This run uses the IHP SG13G2 PDK with a modified .lib file. The gates' delay, capacitance and power values were changed, so the results differ from those of the original IHP SG13G2. The other PDK files (.lef, .gds, wire RC) are unchanged.

===== src/rtl/humedad_pkg.sv =====
// Shared definitions for the humidity converter.
//   estado_t     : controller states
//   ADC_BITS     : raw sample width
//   BCD_DIGITOS  : packed BCD digits on the output
//   REDONDEO     : half-LSB rounding constant for the >>12 scaling
//   ITERACIONES  : double-dabble iterations (one per input bit)
package humedad_pkg;
  typedef enum logic [1:0] {INACTIVO, ESCALAR, CONVERTIR, HECHO} estado_t;

  localparam int ADC_BITS    = 12;
  localparam int BCD_DIGITOS = 3;
  localparam int REDONDEO    = 2048;
  localparam int ITERACIONES = 10;
  localparam int PCT_BITS    = 10;
  localparam int BCD_BITS    = 4 * BCD_DIGITOS;
  // Product width; exact for ESCALA up to 255 with a full-scale sample.
  localparam int PROD_BITS   = 20;
  localparam int SUMA_BITS   = 14;
endpackage


===== src/rtl/bin_a_bcd.sv =====
// Serial shift-add-3 binary to BCD converter.
//   clk, rst : clock, synchronous active-high reset
//   start    : loads bin and begins ITERACIONES iterations
//   bin      : binary value, sampled when start=1
//   done     : high in the cycle whose rising edge commits the last iteration
//   bcd      : packed BCD result, final from the cycle after done
module bin_a_bcd
  import humedad_pkg::*;
(
  input  logic                clk,
  input  logic                rst,
  input  logic                start,
  input  logic [PCT_BITS-1:0] bin,
  output logic                done,
  output logic [BCD_BITS-1:0] bcd
);
  logic [PCT_BITS-1:0] sh;
  logic [BCD_BITS-1:0] acc;
  logic [3:0]          cnt;
  logic                activo;
  logic [BCD_BITS+PCT_BITS-1:0] tmp;

  function automatic logic [BCD_BITS-1:0] ajustar(input logic [BCD_BITS-1:0] b);
    logic [BCD_BITS-1:0] r;
    r = b;
    for (int d = 0; d < BCD_DIGITOS; d++)
      if (r[4*d +: 4] >= 4'd5) r[4*d +: 4] = r[4*d +: 4] + 4'd3;
    return r;
  endfunction

  // Correct digits first, then shift the whole {bcd, bin} register left.
  assign tmp  = {ajustar(acc), sh};
  // Combinational so the controller can leave CONVERTIR on the same edge
  // that completes the last iteration.
  assign done = activo && (cnt == 4'(ITERACIONES - 1));
  assign bcd  = acc;

  always_ff @(posedge clk) begin
    if (rst) begin
      sh     <= '0;
      acc    <= '0;
      cnt    <= '0;
      activo <= 1'b0;
    end else if (start) begin
      sh     <= bin;
      acc    <= '0;
      cnt    <= '0;
      activo <= 1'b1;
    end else if (activo) begin
      acc <= tmp[BCD_BITS+PCT_BITS-2 : PCT_BITS-1];
      sh  <= {tmp[PCT_BITS-2:0], 1'b0};
      cnt <= cnt + 4'd1;
      if (done) activo <= 1'b0;
    end
  end
endmodule


===== src/rtl/conv_humedad.sv =====
// Humidity ADC sample to 3-digit BCD percentage converter.
// Optional macro HUMEDAD_PROMEDIO_EN enables a 4-sample moving average.
//   clk, rst   : clock, synchronous active-high reset
//   adc_dato   : raw 12-bit sample, valid with adc_valido
//   adc_valido : one-cycle strobe, only accepted when idle
//   humedad    : packed BCD result {hundreds, tens, units}
//   listo      : one-cycle pulse when humedad updates
//   ocupado    : conversion in progress
module conv_humedad
  import humedad_pkg::*;
#(
  parameter int ESCALA = 100
) (
  input  logic                clk,
  input  logic                rst,
  input  logic [ADC_BITS-1:0] adc_dato,
  input  logic                adc_valido,
  output logic [BCD_BITS-1:0] humedad,
  output logic                listo,
  output logic                ocupado
);
  estado_t estado, estado_sig;
  logic [ADC_BITS-1:0]  muestra, muestra_d;
  logic [PROD_BITS-1:0] producto;
  logic [PCT_BITS-1:0]  pct;
  logic [BCD_BITS-1:0]  bcd;
  logic aceptar, carga, pend, arrancar, fin;

  assign aceptar = (estado == INACTIVO) && adc_valido;
  assign ocupado = (estado != INACTIVO);

  assign producto = PROD_BITS'(muestra) * PROD_BITS'(ESCALA) + PROD_BITS'(REDONDEO);
  assign pct      = PCT_BITS'(producto >> ADC_BITS);

`ifdef HUMEDAD_PROMEDIO_EN
  // Window update happens in the first ESCALAR cycle (pend=1), which
  // stretches latency by one edge without a fifth state.
  logic [3:0][ADC_BITS-1:0] ventana;
  logic [SUMA_BITS-1:0]     suma, suma_nueva;
  logic [ADC_BITS-1:0]      nuevo;

  assign suma_nueva = suma - SUMA_BITS'(ventana[3]) + SUMA_BITS'(nuevo);
  assign carga      = pend;
  assign muestra_d  = suma_nueva[SUMA_BITS-1:2];

  always_ff @(posedge clk) begin
    if (rst) begin
      ventana <= '0;
      suma    <= '0;
      nuevo   <= '0;
      pend    <= 1'b0;
    end else if (aceptar) begin
      nuevo <= adc_dato;
      pend  <= 1'b1;
    end else if (pend) begin
      ventana <= {ventana[2:0], nuevo};
      suma    <= suma_nueva;
      pend    <= 1'b0;
    end
  end
`else
  assign pend      = 1'b0;
  assign carga     = aceptar;
  assign muestra_d = adc_dato;
`endif

  bin_a_bcd u_bcd (
    .clk   (clk),
    .rst   (rst),
    .start (arrancar),
    .bin   (pct),
    .done  (fin),
    .bcd   (bcd)
  );

  always_comb begin
    estado_sig = estado;
    arrancar   = 1'b0;
    case (estado)
      INACTIVO:  if (adc_valido) estado_sig = ESCALAR;
      ESCALAR:   if (!pend) begin
                   arrancar   = 1'b1;
                   estado_sig = CONVERTIR;
                 end
      CONVERTIR: if (fin) estado_sig = HECHO;
      HECHO:     estado_sig = INACTIVO;
      default:   estado_sig = INACTIVO;
    endcase
  end

  always_ff @(posedge clk) begin
    if (rst) begin
      estado  <= INACTIVO;
      muestra <= '0;
      humedad <= '0;
      listo   <= 1'b0;
    end else begin
      estado <= estado_sig;
      listo  <= (estado == HECHO);
      if (carga) muestra <= muestra_d;
      if (estado == HECHO) humedad <= bcd;
    end
  end
endmodule

===== config.mk =====
export PLATFORM = ihp-sg13g2
export DESIGN_NAME = conv_humedad
export DESIGN_NICKNAME = d
export VERILOG_FILES = /design/src/rtl/humedad_pkg.sv /design/src/rtl/bin_a_bcd.sv /design/src/rtl/conv_humedad.sv
export SDC_FILE = /design/constraint.sdc
export NUM_CORES = 1
export LEC_CHECK = 0
export BUFFER_PORTS_ARGS = -buffer_cell sg13g2_buf_4
export CELL_PAD_IN_SITES_DETAIL_PLACEMENT = 1
export CELL_PAD_IN_SITES_GLOBAL_PLACEMENT = 1
export CORE_ASPECT_RATIO = 0.6
export CORE_MARGIN = 20
export CORE_UTILIZATION = 47
export DETAILED_ROUTE_END_ITERATION = 6
export HOLD_SLACK_MARGIN = 0.12
export LIB_FILES = /design/modified/sg13g2_stdcell_typ_1p20V_25C.lib
export PLACE_DENSITY_LB_ADDON = 0.1
export SLEW_MARGIN = 20
export SYNTH_ARGS = -nofsm -noshare
export SYNTH_HDL_FRONTEND = slang
export SYNTH_SLANG_ARGS = --single-unit

===== constraint.sdc =====
create_clock -name clk -period 5.1 [get_ports clk]
set_input_delay 0.255 -clock clk [delete_from_list [all_inputs] [get_ports clk]]
set_output_delay 0.255 -clock clk [all_outputs]
set_load 0.01 [all_outputs]

===== ihp-sg13g2_excerpts/config.mk =====
# Excerpt of ihp-sg13g2/config.mk
# A value set with ?= is a default, which the design's own settings replace.
export DONT_USE_CELLS += \
sg13g2_lgcp_1 \
sg13g2_sighold \
sg13g2_slgcp_1 \
sg13g2_dfrbp_2
export CORE_MARGIN ?= 17.5
export PLACE_DENSITY ?= 0.65
export MIN_ROUTING_LAYER    ?= Metal2
export MAX_ROUTING_LAYER    ?= Metal5

===== ihp-sg13g2_excerpts/tech.lef =====
# Excerpt of ihp-sg13g2/lef/sg13g2_tech.lef
LAYER Metal2
  TYPE ROUTING ;
  DIRECTION VERTICAL ;
  PITCH 0.48 ;
  WIDTH 0.20 ;
END Metal2
LAYER Metal3
  TYPE ROUTING ;
  DIRECTION HORIZONTAL ;
  PITCH 0.42 ;
  WIDTH 0.20 ;
END Metal3
LAYER Metal4
  TYPE ROUTING ;
  DIRECTION VERTICAL ;
  PITCH 0.48 ;
  WIDTH 0.20 ;
END Metal4
LAYER Metal5
  TYPE ROUTING ;
  DIRECTION HORIZONTAL ;
  PITCH 0.42 ;
  WIDTH 0.20 ;
END Metal5
# Excerpt of ihp-sg13g2/lef/sg13g2_stdcell.lef
SITE CoreSite
  CLASS CORE ;
  SIZE 0.48 BY 3.78 ;
END CoreSite

===== ihp-sg13g2_excerpts/setRC.tcl =====
# Excerpt of ihp-sg13g2/setRC.tcl
# kohm/um and pF/um, for estimates until the routed wires are extracted.
set_layer_rc -layer Metal2 -resistance 2.53519E-03 -capacitance 1.69121E-04
set_layer_rc -layer Metal3 -resistance 1.54329E-03 -capacitance 1.82832E-04
set_layer_rc -layer Metal4 -resistance 6.31424E-04 -capacitance 1.66454E-04
set_layer_rc -layer Metal5 -resistance 6.84051E-04 -capacitance 8.57431E-05
set_wire_rc -signal -resistance 2.07259E-03 -capacitance 1.73072E-04
set_wire_rc -clock -resistance 2.48603E-03 -capacitance 1.44812E-04

===== ihp-sg13g2_excerpts/modified/cells.lib =====
/* modified .lib (not the original values) */
/* Excerpt of the modified library that the flow read. It holds, for a selection of cell families,
   the type with the most instances after synthesis of the first run. It also covers part of the
   worst setup path after layout of the first run. Some of that path's arcs have their delay table,
   with only the index points near the path's slews and loads. Of an arc's conditions, only those
   that set its delay on the path are kept. The other tables are samples, cut to their first index
   points. Other cells, attributes and tables are omitted. */
/* /design/modified/sg13g2_stdcell_typ_1p20V_25C.lib (modified) */
library (sg13g2_stdcell_typ_1p20V_25C) {
  delay_model : table_lookup;
  capacitive_load_unit (1,pf);
  leakage_power_unit : "1pW";
  time_unit : "1ns";
  voltage_unit : "1V";
  nom_voltage : 1.2;
  power_lut_template (POWER_7x7ds1) {
    variable_1 : input_transition_time;
    variable_2 : total_output_net_capacitance;
  }
  lu_table_template (TIMING_DELAY_7x7ds1) {
    variable_1 : input_net_transition;
    variable_2 : total_output_net_capacitance;
  }
  power_lut_template (passive_POWER_7x1ds1) {
    variable_1 : input_transition_time;
  }
  cell (sg13g2_a21oi_1) {
    area : 9.072;
    cell_leakage_power : 97.3055;
    pin (Y) {
      direction : "output";
      function : "!((A1*A2)+B1)";
      max_capacitance : 0.3;
      internal_power () {
        related_pin : "B1";
        rise_power (POWER_7x7ds1) {
          index_1 ("0.0186, 0.0966");
          index_2 ("0.001, 0.0234, 0.039");
          values ( \
            "0.00390246, 0.00468108, 0.00460926", \
            "0.00379902, 0.00424802, 0.0043316" \
          );
        }
      }
    }
    pin (A1) {
      direction : "input";
      capacitance : 0.00340573;
    }
    pin (A2) {
      direction : "input";
      capacitance : 0.00344592;
    }
    pin (B1) {
      direction : "input";
      capacitance : 0.00325247;
    }
  }
  cell (sg13g2_a221oi_1) {
    area : 14.5152;
    pin (Y) {
      direction : "output";
      function : "!((A1*A2)+(B1*B2)+C1)";
      max_capacitance : 0.3;
      timing () {
        related_pin : "A2";
        timing_sense : negative_unate;
        timing_type : combinational;
        when : "(A1 * B1 * !B2 * !C1)";
        cell_rise (TIMING_DELAY_7x7ds1) {
          index_1 ("0.0186, 0.0966");
          index_2 ("0.001, 0.0234");
          values ( \
            "0.143531, 0.385118", \
            "0.180154, 0.423262" \
          );
        }
      }
    }
    pin (A1) {
      direction : "input";
      capacitance : 0.0033522;
    }
    pin (A2) {
      direction : "input";
      capacitance : 0.00339279;
    }
    pin (B1) {
      direction : "input";
      capacitance : 0.00330472;
    }
    pin (B2) {
      direction : "input";
      capacitance : 0.00341327;
    }
    pin (C1) {
      direction : "input";
      capacitance : 0.00322717;
    }
  }
  cell (sg13g2_and2_1) {
    area : 9.072;
    cell_leakage_power : 167.884;
    pin (X) {
      direction : "output";
      function : "(A*B)";
      max_capacitance : 0.3;
      timing () {
        related_pin : "A";
        timing_sense : positive_unate;
        timing_type : combinational;
        cell_rise (TIMING_DELAY_7x7ds1) {
          index_1 ("0.0186, 0.0966");
          index_2 ("0.001, 0.0234");
          values ( \
            "0.100772, 0.205325", \
            "0.149701, 0.255732" \
          );
        }
      }
    }
    pin (A) {
      direction : "input";
      capacitance : 0.00312735;
    }
    pin (B) {
      direction : "input";
      capacitance : 0.00311943;
    }
  }
  cell (sg13g2_buf_1) {
    area : 7.2576;
    cell_leakage_power : 107.007;
    pin (X) {
      direction : "output";
      function : "A";
      max_capacitance : 0.3;
      timing () {
        related_pin : "A";
        timing_sense : positive_unate;
        timing_type : combinational;
        cell_rise (TIMING_DELAY_7x7ds1) {
          index_1 ("0.0966, 0.174, 0.3294");
          index_2 ("0.0234, 0.039");
          values ( \
            "0.214888, 0.27774", \
            "0.245922, 0.308654", \
            "0.291894, 0.354508" \
          );
        }
      }
    }
    pin (A) {
      direction : "input";
      capacitance : 0.00215022;
    }
  }
  cell (sg13g2_dfrbpq_1) {
    area : 48.9888;
    cell_leakage_power : 510.516;
    pin (Q) {
      direction : "output";
      function : "IQ";
      max_capacitance : 0.3;
      timing () {
        related_pin : "CLK";
        timing_sense : non_unate;
        timing_type : rising_edge;
        cell_rise (TIMING_DELAY_7x7ds1) {
          index_1 ("0.0186, 0.0966");
          index_2 ("0.039, 0.0648");
          values ( \
            "0.402605, 0.511848", \
            "0.460764, 0.569462" \
          );
        }
      }
    }
    pin (CLK) {
      direction : "input";
      capacitance : 0.00329592;
      internal_power () {
        rise_power (passive_POWER_7x1ds1) {
          index_1 ("0.0186, 0.0966");
          values ( \
            "0.0149132, 0.0143917" \
          );
        }
      }
    }
    pin (D) {
      direction : "input";
      capacitance : 0.00168935;
    }
    pin (RESET_B) {
      direction : "input";
      capacitance : 0.00605313;
    }
    ff (IQ,IQN) {
      clear : "RESET_B'";
      clocked_on : "CLK";
      next_state : "D";
    }
  }
  cell (sg13g2_inv_1) {
    area : 5.4432;
    cell_leakage_power : 55.4428;
    pin (Y) {
      direction : "output";
      function : "!(A)";
      max_capacitance : 0.3;
      timing () {
        related_pin : "A";
        timing_sense : negative_unate;
        timing_type : combinational;
        cell_rise (TIMING_DELAY_7x7ds1) {
          index_1 ("0.0186, 0.0966, 0.174");
          index_2 ("0.001, 0.0234, 0.039");
          values ( \
            "0.0269398, 0.111215, 0.167859", \
            "0.0521818, 0.166866, 0.225768", \
            "0.0647917, 0.210949, 0.27672" \
          );
        }
      }
    }
    pin (A) {
      direction : "input";
      capacitance : 0.00324022;
    }
  }
  cell (sg13g2_mux2_1) {
    area : 18.144;
    cell_leakage_power : 332.558;
    pin (X) {
      direction : "output";
      function : "(!S*A0)+(S*A1)";
      max_capacitance : 0.3;
      timing () {
        related_pin : "A0";
        timing_sense : positive_unate;
        timing_type : combinational;
        cell_rise (TIMING_DELAY_7x7ds1) {
          index_1 ("0.0186, 0.0966");
          index_2 ("0.001, 0.0234");
          values ( \
            "0.0676534, 0.128128", \
            "0.0980647, 0.158824" \
          );
        }
      }
    }
    pin (A0) {
      direction : "input";
      capacitance : 0.00314202;
    }
    pin (A1) {
      direction : "input";
      capacitance : 0.00325961;
    }
    pin (S) {
      direction : "input";
      capacitance : 0.00570685;
    }
  }
  cell (sg13g2_nand2_1) {
    area : 7.2576;
    cell_leakage_power : 66.6214;
    pin (Y) {
      direction : "output";
      function : "!(A*B)";
      max_capacitance : 0.3;
      internal_power () {
        related_pin : "B";
        rise_power (POWER_7x7ds1) {
          index_1 ("0.0186, 0.0966");
          index_2 ("0.001, 0.0234");
          values ( \
            "0.00343349, 0.00369318", \
            "0.00316497, 0.00345357" \
          );
        }
      }
    }
    pin (A) {
      direction : "input";
      capacitance : 0.00375171;
    }
    pin (B) {
      direction : "input";
      capacitance : 0.00387156;
    }
  }
  cell (sg13g2_nand2b_1) {
    area : 9.072;
    pin (Y) {
      direction : "output";
      function : "!(!A_N*B)";
      max_capacitance : 0.3;
      timing () {
        related_pin : "B";
        timing_sense : negative_unate;
        timing_type : combinational;
        cell_fall (TIMING_DELAY_7x7ds1) {
          index_1 ("0.174, 0.3294");
          index_2 ("0.001, 0.0234");
          values ( \
            "0.0791972, 0.208773", \
            "0.0987079, 0.262259" \
          );
        }
      }
    }
    pin (A_N) {
      direction : "input";
      capacitance : 0.00291483;
    }
    pin (B) {
      direction : "input";
      capacitance : 0.00393298;
    }
  }
  cell (sg13g2_nor2_1) {
    area : 7.2576;
    cell_leakage_power : 101.996;
    pin (Y) {
      direction : "output";
      function : "!(A+B)";
      max_capacitance : 0.3;
      timing () {
        related_pin : "A";
        timing_sense : negative_unate;
        timing_type : combinational;
        cell_rise (TIMING_DELAY_7x7ds1) {
          index_1 ("0.0186, 0.0966, 0.174");
          index_2 ("0.001, 0.0234, 0.039");
          values ( \
            "0.04027, 0.166, 0.252188", \
            "0.0629862, 0.195878, 0.282356", \
            "0.0753293, 0.221948, 0.309529" \
          );
        }
      }
    }
    pin (A) {
      direction : "input";
      capacitance : 0.00380085;
    }
    pin (B) {
      direction : "input";
      capacitance : 0.00364882;
    }
  }
  cell (sg13g2_o21ai_1) {
    area : 9.072;
    cell_leakage_power : 97.5128;
    pin (Y) {
      direction : "output";
      function : "!((A1+A2)*B1)";
      max_capacitance : 0.3;
      timing () {
        related_pin : "A1";
        timing_sense : negative_unate;
        timing_type : combinational;
        cell_rise (TIMING_DELAY_7x7ds1) {
          index_1 ("0.174, 0.3294");
          index_2 ("0.001, 0.0234");
          values ( \
            "0.181076, 0.451186", \
            "0.222886, 0.531888" \
          );
        }
      }
    }
    pin (A1) {
      direction : "input";
      capacitance : 0.00310183;
    }
    pin (A2) {
      direction : "input";
      capacitance : 0.00307335;
    }
    pin (B1) {
      direction : "input";
      capacitance : 0.00295286;
    }
  }
  cell (sg13g2_or2_1) {
    area : 9.072;
    cell_leakage_power : 144.768;
    pin (X) {
      direction : "output";
      function : "(A+B)";
      max_capacitance : 0.3;
    }
    pin (A) {
      direction : "input";
      capacitance : 0.00328344;
    }
    pin (B) {
      direction : "input";
      capacitance : 0.00305517;
    }
  }
  cell (sg13g2_or3_1) {
    area : 12.7008;
    pin (X) {
      direction : "output";
      function : "(A+B+C)";
      max_capacitance : 0.3;
      timing () {
        related_pin : "C";
        timing_sense : positive_unate;
        timing_type : combinational;
        cell_fall (TIMING_DELAY_7x7ds1) {
          index_1 ("0.0966, 0.174, 0.3294");
          index_2 ("0.001, 0.0234, 0.039");
          values ( \
            "0.155436, 0.238344, 0.280259", \
            "0.180802, 0.265147, 0.307582", \
            "0.219325, 0.306085, 0.348596" \
          );
        }
      }
    }
    pin (A) {
      direction : "input";
      capacitance : 0.00345033;
    }
    pin (B) {
      direction : "input";
      capacitance : 0.00336175;
    }
    pin (C) {
      direction : "input";
      capacitance : 0.0031961;
    }
  }
  cell (sg13g2_tiehi) {
    area : 7.2576;
    cell_leakage_power : 78.9699;
    pin (L_HI) {
      direction : "output";
      function : "1";
    }
  }
  cell (sg13g2_xor2_1) {
    area : 14.5152;
    cell_leakage_power : 277.226;
    pin (X) {
      direction : "output";
      function : "(A^B)";
      max_capacitance : 0.3;
      timing () {
        related_pin : "A";
        timing_sense : non_unate;
        timing_type : combinational;
        cell_fall (TIMING_DELAY_7x7ds1) {
          index_1 ("0.3294, 0.6408, 1.263");
          index_2 ("0.001, 0.0234");
          values ( \
            "0.160379, 0.353705", \
            "0.208819, 0.466584", \
            "0.272153, 0.633666" \
          );
        }
      }
    }
    pin (A) {
      direction : "input";
      capacitance : 0.00626234;
    }
    pin (B) {
      direction : "input";
      capacitance : 0.00559781;
    }
  }
}

(results with the modified .lib)
---- Yosys cells after proc, flatten, opt, wreduce, memory -nomap -nowiden ----
Cells that the tools add are included.
storage, ports and cells
  flip-flop bits (word level) ............. 54
  output and inout port bits .............. 14
cells by class
  add/sub/neg operators ................... 5
  multipliers ............................. 1
  magnitude comparators ................... 3
  equal/unequal tests ..................... 6
  mux-type cells .......................... 12
  reduce and logical (&&, ||, !) cells .... 7
operators with widths
  operator                count
  $add 19x12->20 const B  1
  $mul 12x5->17 const B   1
  $mux 8                  2
  $ge 4x3->1 const B      3
  $add 4x2->4 const B     2
  $mux 4                  2
  $pmux 2 s4              1
  $add 4x1->4 const B     1
  $eq 2x2->1 const B      2
  $eq 4x4->1 const B      1
  $mux 1                  4
  $mux 2                  2
  $ne 2x2->1 const B      2
  $reduce_bool 2->1       2
  $add 3x2->3 const B     1
  $mux 3                  1
  $eq 2x1->1 const B      1
  $logic_and 1x1->1       2
  $logic_not 2->1         1
  $reduce_and 2->1        1
  $reduce_or 2->1         1

---- Longest topological paths before layout ----
Gate-level depths: netlist of the first run.
  depth after elaboration ................. 5
  mapped depth ............................ 16

---- Modules after synthesis ----
Synthesis of the first run repeated with hierarchy kept, for this count alone.
second synthesis, totals
  cells, all modules ...................... 481
  area, all modules ....................... 6895.9 um^2
by module, submodules not included
  module        instances  cells each  area an instance (um^2)
  conv_humedad  1          325         4277.9
  bin_a_bcd     1          156         2618.0

---- Worst setup path before layout of the first run ----
OpenSTA, ideal clock, no wires.
  kind .................................... register -> register
  start point ............................. register muestra[3]
  end point ............................... register u_bcd.sh[5]
  library setup time ...................... 0.222 ns
  arrival time ............................ 2.561 ns
  setup slack ............................. 2.317 ns
  cell stages (with the launch flop) ...... 15
  period minus slack after synthesis ...... 2.783 ns
  cell sequence ........................... dfrbpq_1 > buf_8 > nor2b_1 > a21oi_1 > xnor2_1 > o21ai_1 > o21ai_1 > o21ai_1 > a21oi_2 > o21ai_1 > buf_4 > xor2_1 > or3_1 > xor2_1 > a221oi_1
on the way
  cells in the longest elaborated chain, start to end .. 3
RTL lines
  item                    line                 source
  start, declared         conv_humedad.sv:23   logic [ADC_BITS-1:0] muestra, muestra_d;
  start signal, assigned  conv_humedad.sv:100  if (carga) muestra <= muestra_d;
  $mul 12x5->17           conv_humedad.sv:32   assign producto = PROD_BITS'(muestra) * PROD_BITS'(ESCALA) + PROD_BITS'(REDONDEO);
  $add 19x12->20          conv_humedad.sv:32
  $mux 8                  bin_a_bcd.sv:44      end else if (start) begin
  end signal, assigned    bin_a_bcd.sv:45      sh <= bin;
  end signal, assigned    bin_a_bcd.sv:51      sh <= {tmp[PCT_BITS-2:0], 1'b0};
  end, declared           bin_a_bcd.sv:17      logic [PCT_BITS-1:0] sh;
No other way between the ends.
A chain may end at the register's enable or synchronous reset.

---- Worst setup path after layout of the first run ----
Same ends and word-level chain as after synthesis.

---- The excerpt's cells in the synthesized netlist of the first run ----
instances and area
  cell type                      count  area (um^2)
  nand2_1                        80     580.6
  a21oi_1                        61     553.4
  dfrbpq_1                       54     2645.4
  nor2_1                         38     275.8
  o21ai_1                        34     308.4
  buf_1                          33     239.5
  inv_1                          17     92.5
  nand2b_1                       16     145.2
  xor2_1                         15     217.7
  and2_1                         13     117.9
  a221oi_1                       10     145.2
  or2_1                          8      72.6
  mux2_1                         2      36.3
  or3_1                          1      12.7
  tiehi                          1      7.3
  types not in the excerpt (16)  103    1302.2
  total                          486    6752.7

---- Slew, load and delay along the final worst setup path of the first run ----
Loads are pin plus wire capacitance. Wire resistance can move a delay away from a plain table lookup.
start of the path
  kind .................................... register -> register
  clock arrival at the launching flip-flop .. 0.2713 ns
arcs
  cell type  pins    edge in and out  input wire delay (ns)  slew at the input (ns)  fanout  load capacitance (pF)  arc delay (ns)
  dfrbpq_1   CLK->Q  rise->rise       0.0000                 0.0492                  7       0.0419                 0.4371
  buf_1      A->X    rise->rise       0.0008                 0.2653                  7       0.0376                 0.3295
  nand2b_1   B->Y    rise->fall       0.0003                 0.2295                  2       0.0087                 0.1350
  o21ai_1    A2->Y   fall->rise       0.0001                 0.0894                  1       0.0086                 0.2232
  a221oi_1   B1->Y   rise->fall       0.0002                 0.1958                  2       0.0183                 0.2414
  o21ai_1    A1->Y   fall->rise       0.0005                 0.2010                  1       0.0043                 0.2287
  o21ai_1    A2->Y   rise->fall       0.0000                 0.1566                  3       0.0136                 0.2210
  o21ai_1    A2->Y   fall->rise       0.0002                 0.1679                  1       0.0098                 0.2806
  a21oi_2    A2->Y   rise->fall       0.0001                 0.2294                  3       0.0183                 0.1752
  o21ai_1    A2->Y   fall->rise       0.0003                 0.1186                  5       0.0262                 0.4470
  xor2_1     A->X    rise->fall       0.0001                 0.4518                  1       0.0038                 0.2066
  or3_1      C->X    fall->fall       0.0000                 0.1284                  2       0.0100                 0.1994
  xor2_1     B->X    fall->fall       0.0001                 0.0607                  1       0.0059                 0.1503
  a221oi_1   A2->Y   fall->rise       0.0000                 0.0905                  1       0.0031                 0.2002
at the end point
  arrival time ............................ 3.7492 ns
  data required time ...................... 5.1482 ns
  setup slack ............................. 1.3990 ns

(results with the modified .lib)
==> results of run 1 <==
-- per-layer routing --
layer	vias up	GRT usage, %	routed length [um]
Metal3	39	13.6	6980
Metal1	1774	-	-
Metal5	-	0	0
Metal4	0	0	156
Metal2	1550	15.5	6320
-- worst max-delay path, cell delays in order, from the launching register on --
cell and delay (ps):
dfrbpq_1 440, buf_1 330, nand2b_1 130, o21ai_1 220, a221oi_1 240, o21ai_1 230, o21ai_1 220, o21ai_1 280
a21oi_2 180, o21ai_1 450, xor2_1 210, or3_1 200, xor2_1 150, a221oi_1 200
-- per-stage QoR --
step | std cells | util (%) | area [sq um]
after floorplan | 539 | - | 7140
after global routing | 566 | 55.6 | 7480
after detailed placement | 555 | 53.8 | 7230
after CTS | 566 | 55.6 | 7480
after global placement | 555 | 53.8 | 7230
final | 566 | 55.6 | 7480
-- area by class of cell --
type                            instances  area, sq um  share of cell area [%]
Tie cell                               54          392                    5.24
Timing Repair Buffer                   65          675                    9.03
Sequential cell                        54         2650                    35.4
Clock buffer                           11          241                    3.23
Multi-Input combinational cell        365         3430                    45.9
Inverter                               17         92.5                    1.24
-- registers in the layout (all words and copies together), names as in the netlist --
register	cells
humedad	12
muestra	12
u_bcd.bcd	12
u_bcd.sh	10
u_bcd.cnt	4
estado	2
listo	1
u_bcd.activo	1
-- how the worst min path moves through the flow --
stage	cells after the start	end	slack, ps
CTS	2	estado[0]	190
global route	2	estado[0]	190
detailed placement	2	humedad[6]	430
finish	2	estado[0]	200
floorplan	2	muestra[0]	400
global placement	2	humedad[1]	430
-- power groups by stage --
stage	Sequential (uW)	Clock [uW]	Combinational [uW]
floorplan	814	0	137
global placement	822	0	148
detailed placement	823	0	152
CTS	811	270	153
global route	812	283	171
finish	811	263	155
-- cell usage in the layout, fill, tap and decap left out --
cell type / instances
a21o_1: 8
a21oi_1: 61
a21oi_2: 1
a221oi_1: 10
a22oi_1: 14
and2_1: 13
and3_1: 2
buf_1: 37
buf_4: 30
buf_8: 9
dfrbpq_1: 54
inv_1: 17
mux2_1: 2
nand2_1: 80
nand2b_1: 16
nand3_1: 12
nand3b_1: 2
nand4_1: 5
nor2_1: 38
nor2b_1: 14
nor2b_2: 1
nor3_1: 8
nor4_1: 6
o21ai_1: 34
or2_1: 8
or3_1: 1
tiehi: 54
xnor2_1: 14
xor2_1: 15
-- kinds of logic (layout without fill, tap and decap cells) --
| kind of cell | count (synthesis) | in the layout |
|---|---|---|
| and+or+nand+nor | 206 | 206 |
| other | 1 | 54 |
| buffers and inverters | 66 | 93 |
| DFF | 54 | 54 |
| AOI/OAI and AO/OA | 128 | 128 |
| muxes | 2 | 2 |
| xor gates and xnor gates | 29 | 29 |
==> metrics, run 1 <==
outcome finished, final reports clean; clock skew 3.94 ps; internal power 1010 uW; Comb power frac between 10% and 20%; most common library cells after synthesis nand2_1 (80), a21oi_1 (61), dfrbpq_1 (54), nor2_1 (38), o21ai_1 (34); Synth Flop Type dfrbpq_1; CTS Buf Count 9; synthesized area 6750 sq um; Post-CTS Setup Repair Bufs 0; Pre-antenna DRT Iters 4; initial core utilization 50.3%; GP Congestion 0.503; CP endpoint u_bcd.sh[5]; Pleak roughly 0.44 uW; Total Negative Setup Slacks 0 ps; dpl ws 1510 ps; max-fanout violation count 0; Resized cells post-CTS 0; area growth from synthesis to layout 10.7%; post-synthesis mux area share 0.537%; Syn Area/Cell 13.9 sq um; Simple-Gate Fraction of Synth Area about 25%; overall power 1230 uW; Final WS setup between 1000 and 1500 ps; Fmax achieved around 270 MHz; flop-to-flop setup slack 1400 ps; pin count of the biggest net entering global routing 9; number of global-route vias before repair 3714; DP Wirelength 10900 um; Synth Warn # 1; clock insertion delay at the later pin of the skew report 270 ps; area fraction in compound gates after synthesis 18.9%; clk buf depth 2; Die X 195 um; Reg clk slew, reported paths 50 ps; Core Region 13400 sq um; Die Y 133 um; share of power burned in registers 66.0%; Filler cells a little under 1000; first-pass GRT wire length between 20000 and 25000 um; critical path class register to register; total wire length 13500 um; RSZ-0062 raised after global routing false; reg2reg path depth 13; average routed wire per standard cell 23.8 um; CTS tree built; CP required 5150 ps; maximum capacitance violations 0; final setup fails 0; cell taking the most area after synthesis dfrbpq_1; P_sw 213 uW; Antenna diodes 0; worst slew pin tran 452 ps; initial antenna violation count 0; Worst Min Path Start rst; Critical Path Source muestra[3]; share of cells above drive strength 1 7.24%; clock root cell buf_8; Congestion Overflow GR 0; Hold WC Path Type input port to register; CTS sink cnt between 50 and 60; post-synthesis cell type count 31; gr usage total 7.23%; Routed Antenna Nets 0; slew margin rel. 82.0%; Seq/Total Area, Yosys approximately two fifths; final hold slack 198 ps; largest family of logic cells by synthesized area simple AND/OR/NAND/NOR gates; Post-layout nets 581; Slew Limit Fails 0; hold_buf cts 0; Port Buffer Count 28; DRT iter0 DRCs 134; IO Count 29; Yosys reg bits 54; Cell Pwr Density 164 nW/um^2; Critical Path Start Type register; fin crit period 3700 ps; Reg2Reg Capture Point u_bcd.sh[5]; Final Hold Violating Endpoints 0; Post-Synthesis Cells 486; top-area cell type share of the netlist area 39.2%; Clk pwr share approximately a fifth; die area 25900 sq um; top cells by area, synth dfrbpq_1 (39%), nand2_1 (8.6%), a21oi_1 (8.2%); Period Utilization, post-route 72.6%; drt drc 0; tap cells 0; row count 23; H-tree levels 3; XOR/XNOR share of the synthesized area just over 6%; CP arrival 3750 ps; switch share between 10% and 20%; Worst VDD drop 0.00179 V; Vias/cell 5.94; reg-to-reg startpoint muestra[3]; via count 3363; most frequent cell after synthesis nand2_1; Crit. End Element register; CP max FO 7
Power figures use the tool's default switching activity.
==> run 2, diff against run 1 <==
Settings changed: CORE_UTILIZATION 47 to 43.
Clock period 5.1 ns to 3.3 ns, I/O delays scaled along.
(results with the modified .lib)
==> run 2 against run 1 <==
Utilization down 0.60 points. Power up 58%. Worst setup slack worse by 1200 ps. Critical path depth up 1. Global-route usage down 0.26 points. Die area up 6.9%. Clock skew up 1.8 ps. Critical endpoint unchanged. Highest routed layer is now Metal5.
==> metrics, run 2 (synthesized netlist as in run 1, its figures left out) <==
outcome finished, final reports clean (unchanged); average routed wire per standard cell 23.9 um (was 23.8 um); max-fanout violation count 0 (unchanged); row count 24 (was 23); Reg clk slew, reported paths 50 ps (about the same); Core Region 14600 sq um (was 13400 sq um); initial antenna violation count 0 (unchanged); clock root cell buf_8 (unchanged); DP Wirelength 11400 um (was 10900 um); share of cells above drive strength 1 9.85% (was 7.24%); commonest non-fill, non-tap cells in the layout nand2_1 (80), buf_1 (70), a21oi_1 (61), tiehi (54), dfrbpq_1 (47) (was nand2_1 (80), a21oi_1 (61), dfrbpq_1 (54), tiehi (54), nor2_1 (38)); dpl ws -105 ps (was 1510 ps); worst slew pin tran 373 ps (was 452 ps); Pre-antenna DRT Iters 4 (unchanged); Crit-path slowest cell dfrbpq_2 (was o21ai_1); reg2reg path depth 14 (was 13); CP endpoint u_bcd.sh[5] (unchanged); Final Hold Violating Endpoints 0 (unchanged); Post-layout nets 634 (was 581); Critical Path Start Type register (unchanged); Worst VDD drop 0.00302 V (was 0.00179 V); drt drc 0 (unchanged); Period Utilization, post-route 95.3% (was 72.6%); Die Y 137 um (was 133 um); initial core utilization 46.2% (was 50.3%); CP arrival 3200 ps (was 3750 ps); Crit. End Element register (unchanged); clock skew 5.74 ps (was 3.94 ps); Hold WC Path Type input port to register (unchanged); gr usage total 6.97% (was 7.23%); pin count of the biggest net entering global routing 9 (unchanged); grt Metal4 use 0.143% (was 0%); CP required 3350 ps (was 5150 ps); Die X 202 um (was 195 um); GR Layer Usage Metal3 13.0% (was 13.6%); CTS tree built (unchanged); CP max FO 7 (unchanged); final setup fails 0 (unchanged); flop-to-flop setup slack 160 ps (was 1400 ps); Vias/cell 5.82 (was 5.94); maximum capacitance violations 0 (unchanged); IO Count 29 (unchanged); Filler cells 1057 (was 971); slew margin rel. 85.1% (was 82.0%); Final WS setup 157 ps (was 1400 ps); Critical Path Source muestra[6] (was muestra[3]); Non-Filler Instances 619 (was 566); GR peak layer Metal2 (unchanged); number of stages on the worst setup path 14 (was 13); final hold slack 144 ps (was 198 ps); GP Congestion 0.506 (was 0.503); fin util 55.0% (was 55.6%); Metal2 GRT Util 14.9% (was 15.5%); crit path buf inv count 3 (was 1); CP top delay family compound AO/OA/AOI/OAI gates (unchanged); placed cells 565 (was 555); clock insertion delay at the later pin of the skew report 270 ps (about the same); total wire length 14800 um (was 13500 um); Pleak 0.486 uW (was 0.437 uW); crit-path cells buf_4 > nand2b_1 > o21ai_1 > xnor2_1 > buf_1 > nand2_1 > a221oi_1 > a21oi_2 > o21ai_1 > buf_2 > xor2_1 > or3_1 > xor2_1 > a221oi_1 (was buf_1 > nand2b_1 > o21ai_1 > a221oi_1 > o21ai_1 > o21ai_1 > o21ai_1 > a21oi_2 > o21ai_1 > xor2_1 > or3_1 > xor2_1 > a221oi_1); H-tree levels 3 (unchanged); reg-to-reg startpoint muestra[6] (was muestra[3]); DRT iter0 DRCs 214 (was 134); Congestion Overflow GR 0 (unchanged); max incr delay on CP 370 ps (was 450 ps); tap cells 0 (unchanged); via count 3604 (was 3363); clk buf depth 2 (unchanged); RSZ-0062 raised after global routing true (was false); critical path class register to register (unchanged); area growth from synthesis to layout 19.2% (was 10.7%); Routed Antenna Nets 0 (unchanged); fin crit period 3140 ps (was 3700 ps); first-pass GRT wire length 23400 um (was 22300 um); Antenna diodes 0 (unchanged); Fmax achieved 318 MHz (was 270 MHz); die area 27700 sq um (was 25900 sq um); commonest non-fill, non-tap cell in the layout nand2_1 (unchanged); Port Buffer Count 28 (unchanged); number of global-route vias before repair 3824 (was 3714); Reg2Reg Capture Point u_bcd.sh[5] (unchanged); Cell Pwr Density 241 nW/um^2 (was 164 nW/um^2); Slew Limit Fails 0 (unchanged); CTS Buf Count 9 (unchanged); CTS sink cnt 54 (unchanged)
## run 2: layer usage
layer / routed length (um) / share of wire (%)
Metal2: 7180 / 49
Metal5: 6 / 0.041
Metal3: 7340 / 50
Metal4: 244 / 1.7
## run 2: repair_timing
action,in CTS,in global routing
hold endpoints to repair,10,0
hold buffers,10,0
setup buffers,3,30
gates resized for setup,2,16
endpoints found under the setup margin,2,3
pin swaps,1,14
## run 2: how the worst min path moves through the flow
stage	slack, ps	cells after the start	from	endpoint
2_1_floorplan	310	2	adc_dato[0]	muestra[0]
3_3_place_gp	400	3	adc_dato[3]	muestra[3]
3_5_place_dp	410	3	adc_dato[3]	muestra[3]
4_1_cts	120	3	adc_dato[0]	muestra[0]
5_1_grt	120	3	adc_dato[5]	muestra[5]
6_report	140	3	adc_dato[0]	muestra[0]
## run 2: layout make-up
cell class                 count  area, sq um  share of cell area (%)
sequential                    54         2660                    33.0
timing repair buffer         118         1230                    15.3
tie                           54          392                    4.87
inverter                      17         92.5                    1.15
clock buffer                  11          241                    3.00
multi-input combinational    365         3440                    42.7
## run 2: worst reg2reg max path: stages (launching register included)
cell      delay [ps]
dfrbpq_2         370
buf_4            230
nand2b_1         120
o21ai_1          120
xnor2_1          350
buf_1            220
nand2_1           70
a221oi_1         230
a21oi_2          160
o21ai_1          180
buf_2            200
xor2_1           120
or3_1            220
xor2_1           150
a221oi_1         180
## run 2: where the power goes
group	total, uW	internal [uW]	switching, uW
logic	277	127	150
registers	1260	1240	22.6
clock network	408	235	173
## run 2: through the flow
| stage | setup TNS, ps | area, sq um | total power [uW] |
|---|---|---|---|
| final | 0 | 8050 | 1940 |
| after global routing | -154 | 8050 | 2000 |
| after CTS | 0 | 7760 | 1930 |
| after detailed placement | -124 | 7330 | 1520 |
| after global placement | 0 | 7330 | 1510 |
| after floorplan | 0 | 7140 | 1470 |
==> run 3, diff against run 2 <==
Clock period 3.3 ns to 2.5 ns, I/O delays scaled along.
(results with the modified .lib)
==> run 3 against run 2 <==
The run now ends with negative setup slack unresolved. Clock skew decreased by 0.58 ps. Sequential power rose by 32%. Worst setup slack got worse by 790 ps. First-iteration DRC count decreased by 20%. Register-to-register slack lost 790 ps. Design area increased by 7.2%. Global-route usage increased by 0.65 points. Via count up 3.9%. Critical path depth is 3 higher. Final cell count grew 11%. Count of clock-buffer cells in the layout increased by 5. Routed wire length is 6.2% higher.
==> metrics, run 3 (synthesized netlist as in run 1, its figures left out) <==
Metal2 wire length 7720 um (was 7180 um); Post-layout nets 694 (was 634); H-tree levels 3 (unchanged); Congestion Overflow GR 0 (unchanged); area growth from synthesis to layout 27.9% (was 19.2%); WHS Endpoint estado[0] (was muestra[0]); average routed wire per standard cell 22.9 um (was 23.9 um); Die Y 137 um (unchanged); max-fanout violation count 0 (unchanged); flop-to-flop setup slack -640 ps (was 160 ps); initial core utilization 46.2% (unchanged); tap cells 0 (unchanged); Die X 202 um (unchanged); Metal3 routed WL 7880 um (was 7340 um); WL Metal4 91 um (was 244 um); RSZ-0062 raised after global routing true (unchanged); IO Count 29 (unchanged); crit path buf inv count 5 (was 3); Fmax achieved 319 MHz (was 318 MHz); placed cells 639 (was 565); maximum capacitance violations 0 (unchanged); CP max FO 5 (was 7); DRT iter0 DRCs 172 (was 214); commonest non-fill, non-tap cell in the layout buf_1 (was nand2_1); Routed Antenna Nets 0 (unchanged); Total Negative Setup Slacks -2790 ps (was 0 ps); Crit. End Element register (unchanged); Vias/cell 5.47 (was 5.82); DR top layer Metal4 (was Metal5); Final Hold Violating Endpoints 0 (unchanged); critical path class register to register (unchanged); CP arrival 3170 ps (was 3200 ps); outcome finished, violations left (was finished, final reports clean); Period Utilization, post-route 126% (was 95.3%); commonest non-fill, non-tap cells in the layout buf_1 (116), nand2_1 (79), a21oi_1 (59), tiehi (54), dfrbpq_1 (48) (was nand2_1 (80), buf_1 (70), a21oi_1 (61), tiehi (54), dfrbpq_1 (47)); Pre-antenna DRT Iters 4 (unchanged); crit-path cells buf_8 > nor2b_2 > and3_1 > a221oi_1 > buf_2 > o21ai_1 > o21ai_1 > o21ai_1 > a21oi_2 > o21ai_1 > buf_2 > buf_2 > o21ai_1 > nand3b_1 > buf_1 > nand2b_1 > a221oi_1 (was buf_4 > nand2b_1 > o21ai_1 > xnor2_1 > buf_1 > nand2_1 > a221oi_1 > a21oi_2 > o21ai_1 > buf_2 > xor2_1 > or3_1 > xor2_1 > a221oi_1); reg2reg path depth 17 (was 14); Core Region 14600 sq um (unchanged); slew margin rel. 88.1% (was 85.1%); Filler cells 1093 (was 1057); DP Wirelength 12400 um (was 11400 um); Pleak 0.426 uW (was 0.486 uW); drt drc 0 (unchanged); total wire length 15700 um (was 14800 um); CTS tree built (unchanged); violated checks negative setup slack; first-pass GRT wire length 25600 um (was 23400 um); CTS Buf Count 9 (unchanged); clk buf depth 2 (unchanged); GP Congestion 0.510 (was 0.506); clock root cell buf_8 (unchanged); clock skew 5.16 ps (was 5.74 ps); final hold slack 208 ps (was 144 ps); via count 3744 (was 3604); clock insertion delay at the later pin of the skew report 270 ps (about the same); Crit-path slowest cell dfrbpq_2 (unchanged); worst slew pin tran 297 ps (was 373 ps); Hold WC Path Type input port to register (unchanged); CTS sink cnt 54 (unchanged); Reg clk slew, reported paths 50 ps (about the same); CP required 2540 ps (was 3350 ps); CP top delay family compound AO/OA/AOI/OAI gates (unchanged); Cell Pwr Density 306 nW/um^2 (was 241 nW/um^2); Worst VDD drop 0.00379 V (was 0.00302 V); number of global-route vias before repair 4136 (was 3824); reg-to-reg startpoint muestra[3] (was muestra[6]); final setup fails 7 (was 0); Slew Limit Fails 0 (unchanged); Port Buffer Count 28 (unchanged); Non-Filler Instances 684 (was 619); Reg2Reg Capture Point u_bcd.sh[6] (was u_bcd.sh[5]); fin crit period 3140 ps (about the same); max incr delay on CP 330 ps (was 370 ps); row count 24 (unchanged); share of cells above drive strength 1 11.7% (was 9.85%); pin count of the biggest net entering global routing 9 (unchanged); Final WS setup -638 ps (was 157 ps); Critical Path Start Type register (unchanged); Antenna diodes 0 (unchanged); gr usage total 7.62% (was 6.97%); hold depth 4 (was 3); Worst Min Path Start adc_valido (was adc_dato[0]); die area 27700 sq um (unchanged); Crit path top cell by count o21ai_1; initial antenna violation count 0 (unchanged)
==> run 3: cell count changes in the layout (fill, tap and decap cells not counted), moves of 2 or more <==
cell and delta:
buf_1 +46, buf_2 +15, buf_8 +2, a21oi_2 +2, a21oi_1 -2, buf_4 -3
dlygate4sd3_1 +5
==> run 3: stage by stage <==
stage / area [sq um] / util (%) / worst slack, ps / power [uW]
6_report: 8630 / 59.0 / -638 / 2640
5_1_grt: 8630 / 59.0 / -945 / 2720
4_1_cts: 8540 / 58.4 / -566 / 2640
3_5_place_dp: 7960 / 54.4 / -630 / 2060
3_3_place_gp: 7960 / 54.4 / -435 / 2040
2_1_floorplan: 7150 / - / -223 / 1940
==> run 3: layout make-up <==
type,instances,area (sq um),share of cell area (%)
inverter,17,94.3,1.09
timing repair buffer,178,1750,20.2
tie,54,392,4.54
sequential,54,2660,30.8
clock buffer,16,278,3.21
multi-input combinational,365,3470,40.2
==> run 3: how the worst max path moves through the flow <==
stage,start,to,slack [ps],depth (start not counted)
detailed placement,muestra[4],u_bcd.sh[5],-630,14
global placement,muestra[2],u_bcd.sh[5],-430,13
CTS,muestra[3],u_bcd.sh[5],-570,15
global route,muestra[3],u_bcd.sh[6],-940,17
finish,muestra[3],u_bcd.sh[6],-640,17
floorplan,muestra[3],u_bcd.sh[5],-220,14
==> run 3: metal layers <==
layer / track usage (%) / vias up
Metal5: 0 / -
Metal4: 0 / 0
Metal3: 13.9 / 28
Metal2: 16.8 / 1717
Metal1: - / 1999
==> run 3: what timing repair did <==
item / CTS / global route
setup buffers: 9 / 9
gates resized for setup: 7 / 9
endpoints found under the setup margin: 7 / 7
pin swaps: 15 / 26
hold buffers: 14 / 1
hold endpoints to repair: 12 / 1
gates cloned: 0 / 0
==> run 3: power by group <==
part           internal, uW  total [uW]  switching (uW)
Sequential             1630        1660            28.8
Clock                   334         571             237
Combinational           198         413             215
==> run 3: worst register-to-register path: cells and delay by family (launching register included) <==
kind / cells / stage delay (ps)
AOI/OAI and AO/OA: 8 / 1260
buffers and inverters: 5 / 780
DFF: 1 / 330
and+or+nand+nor: 4 / 510
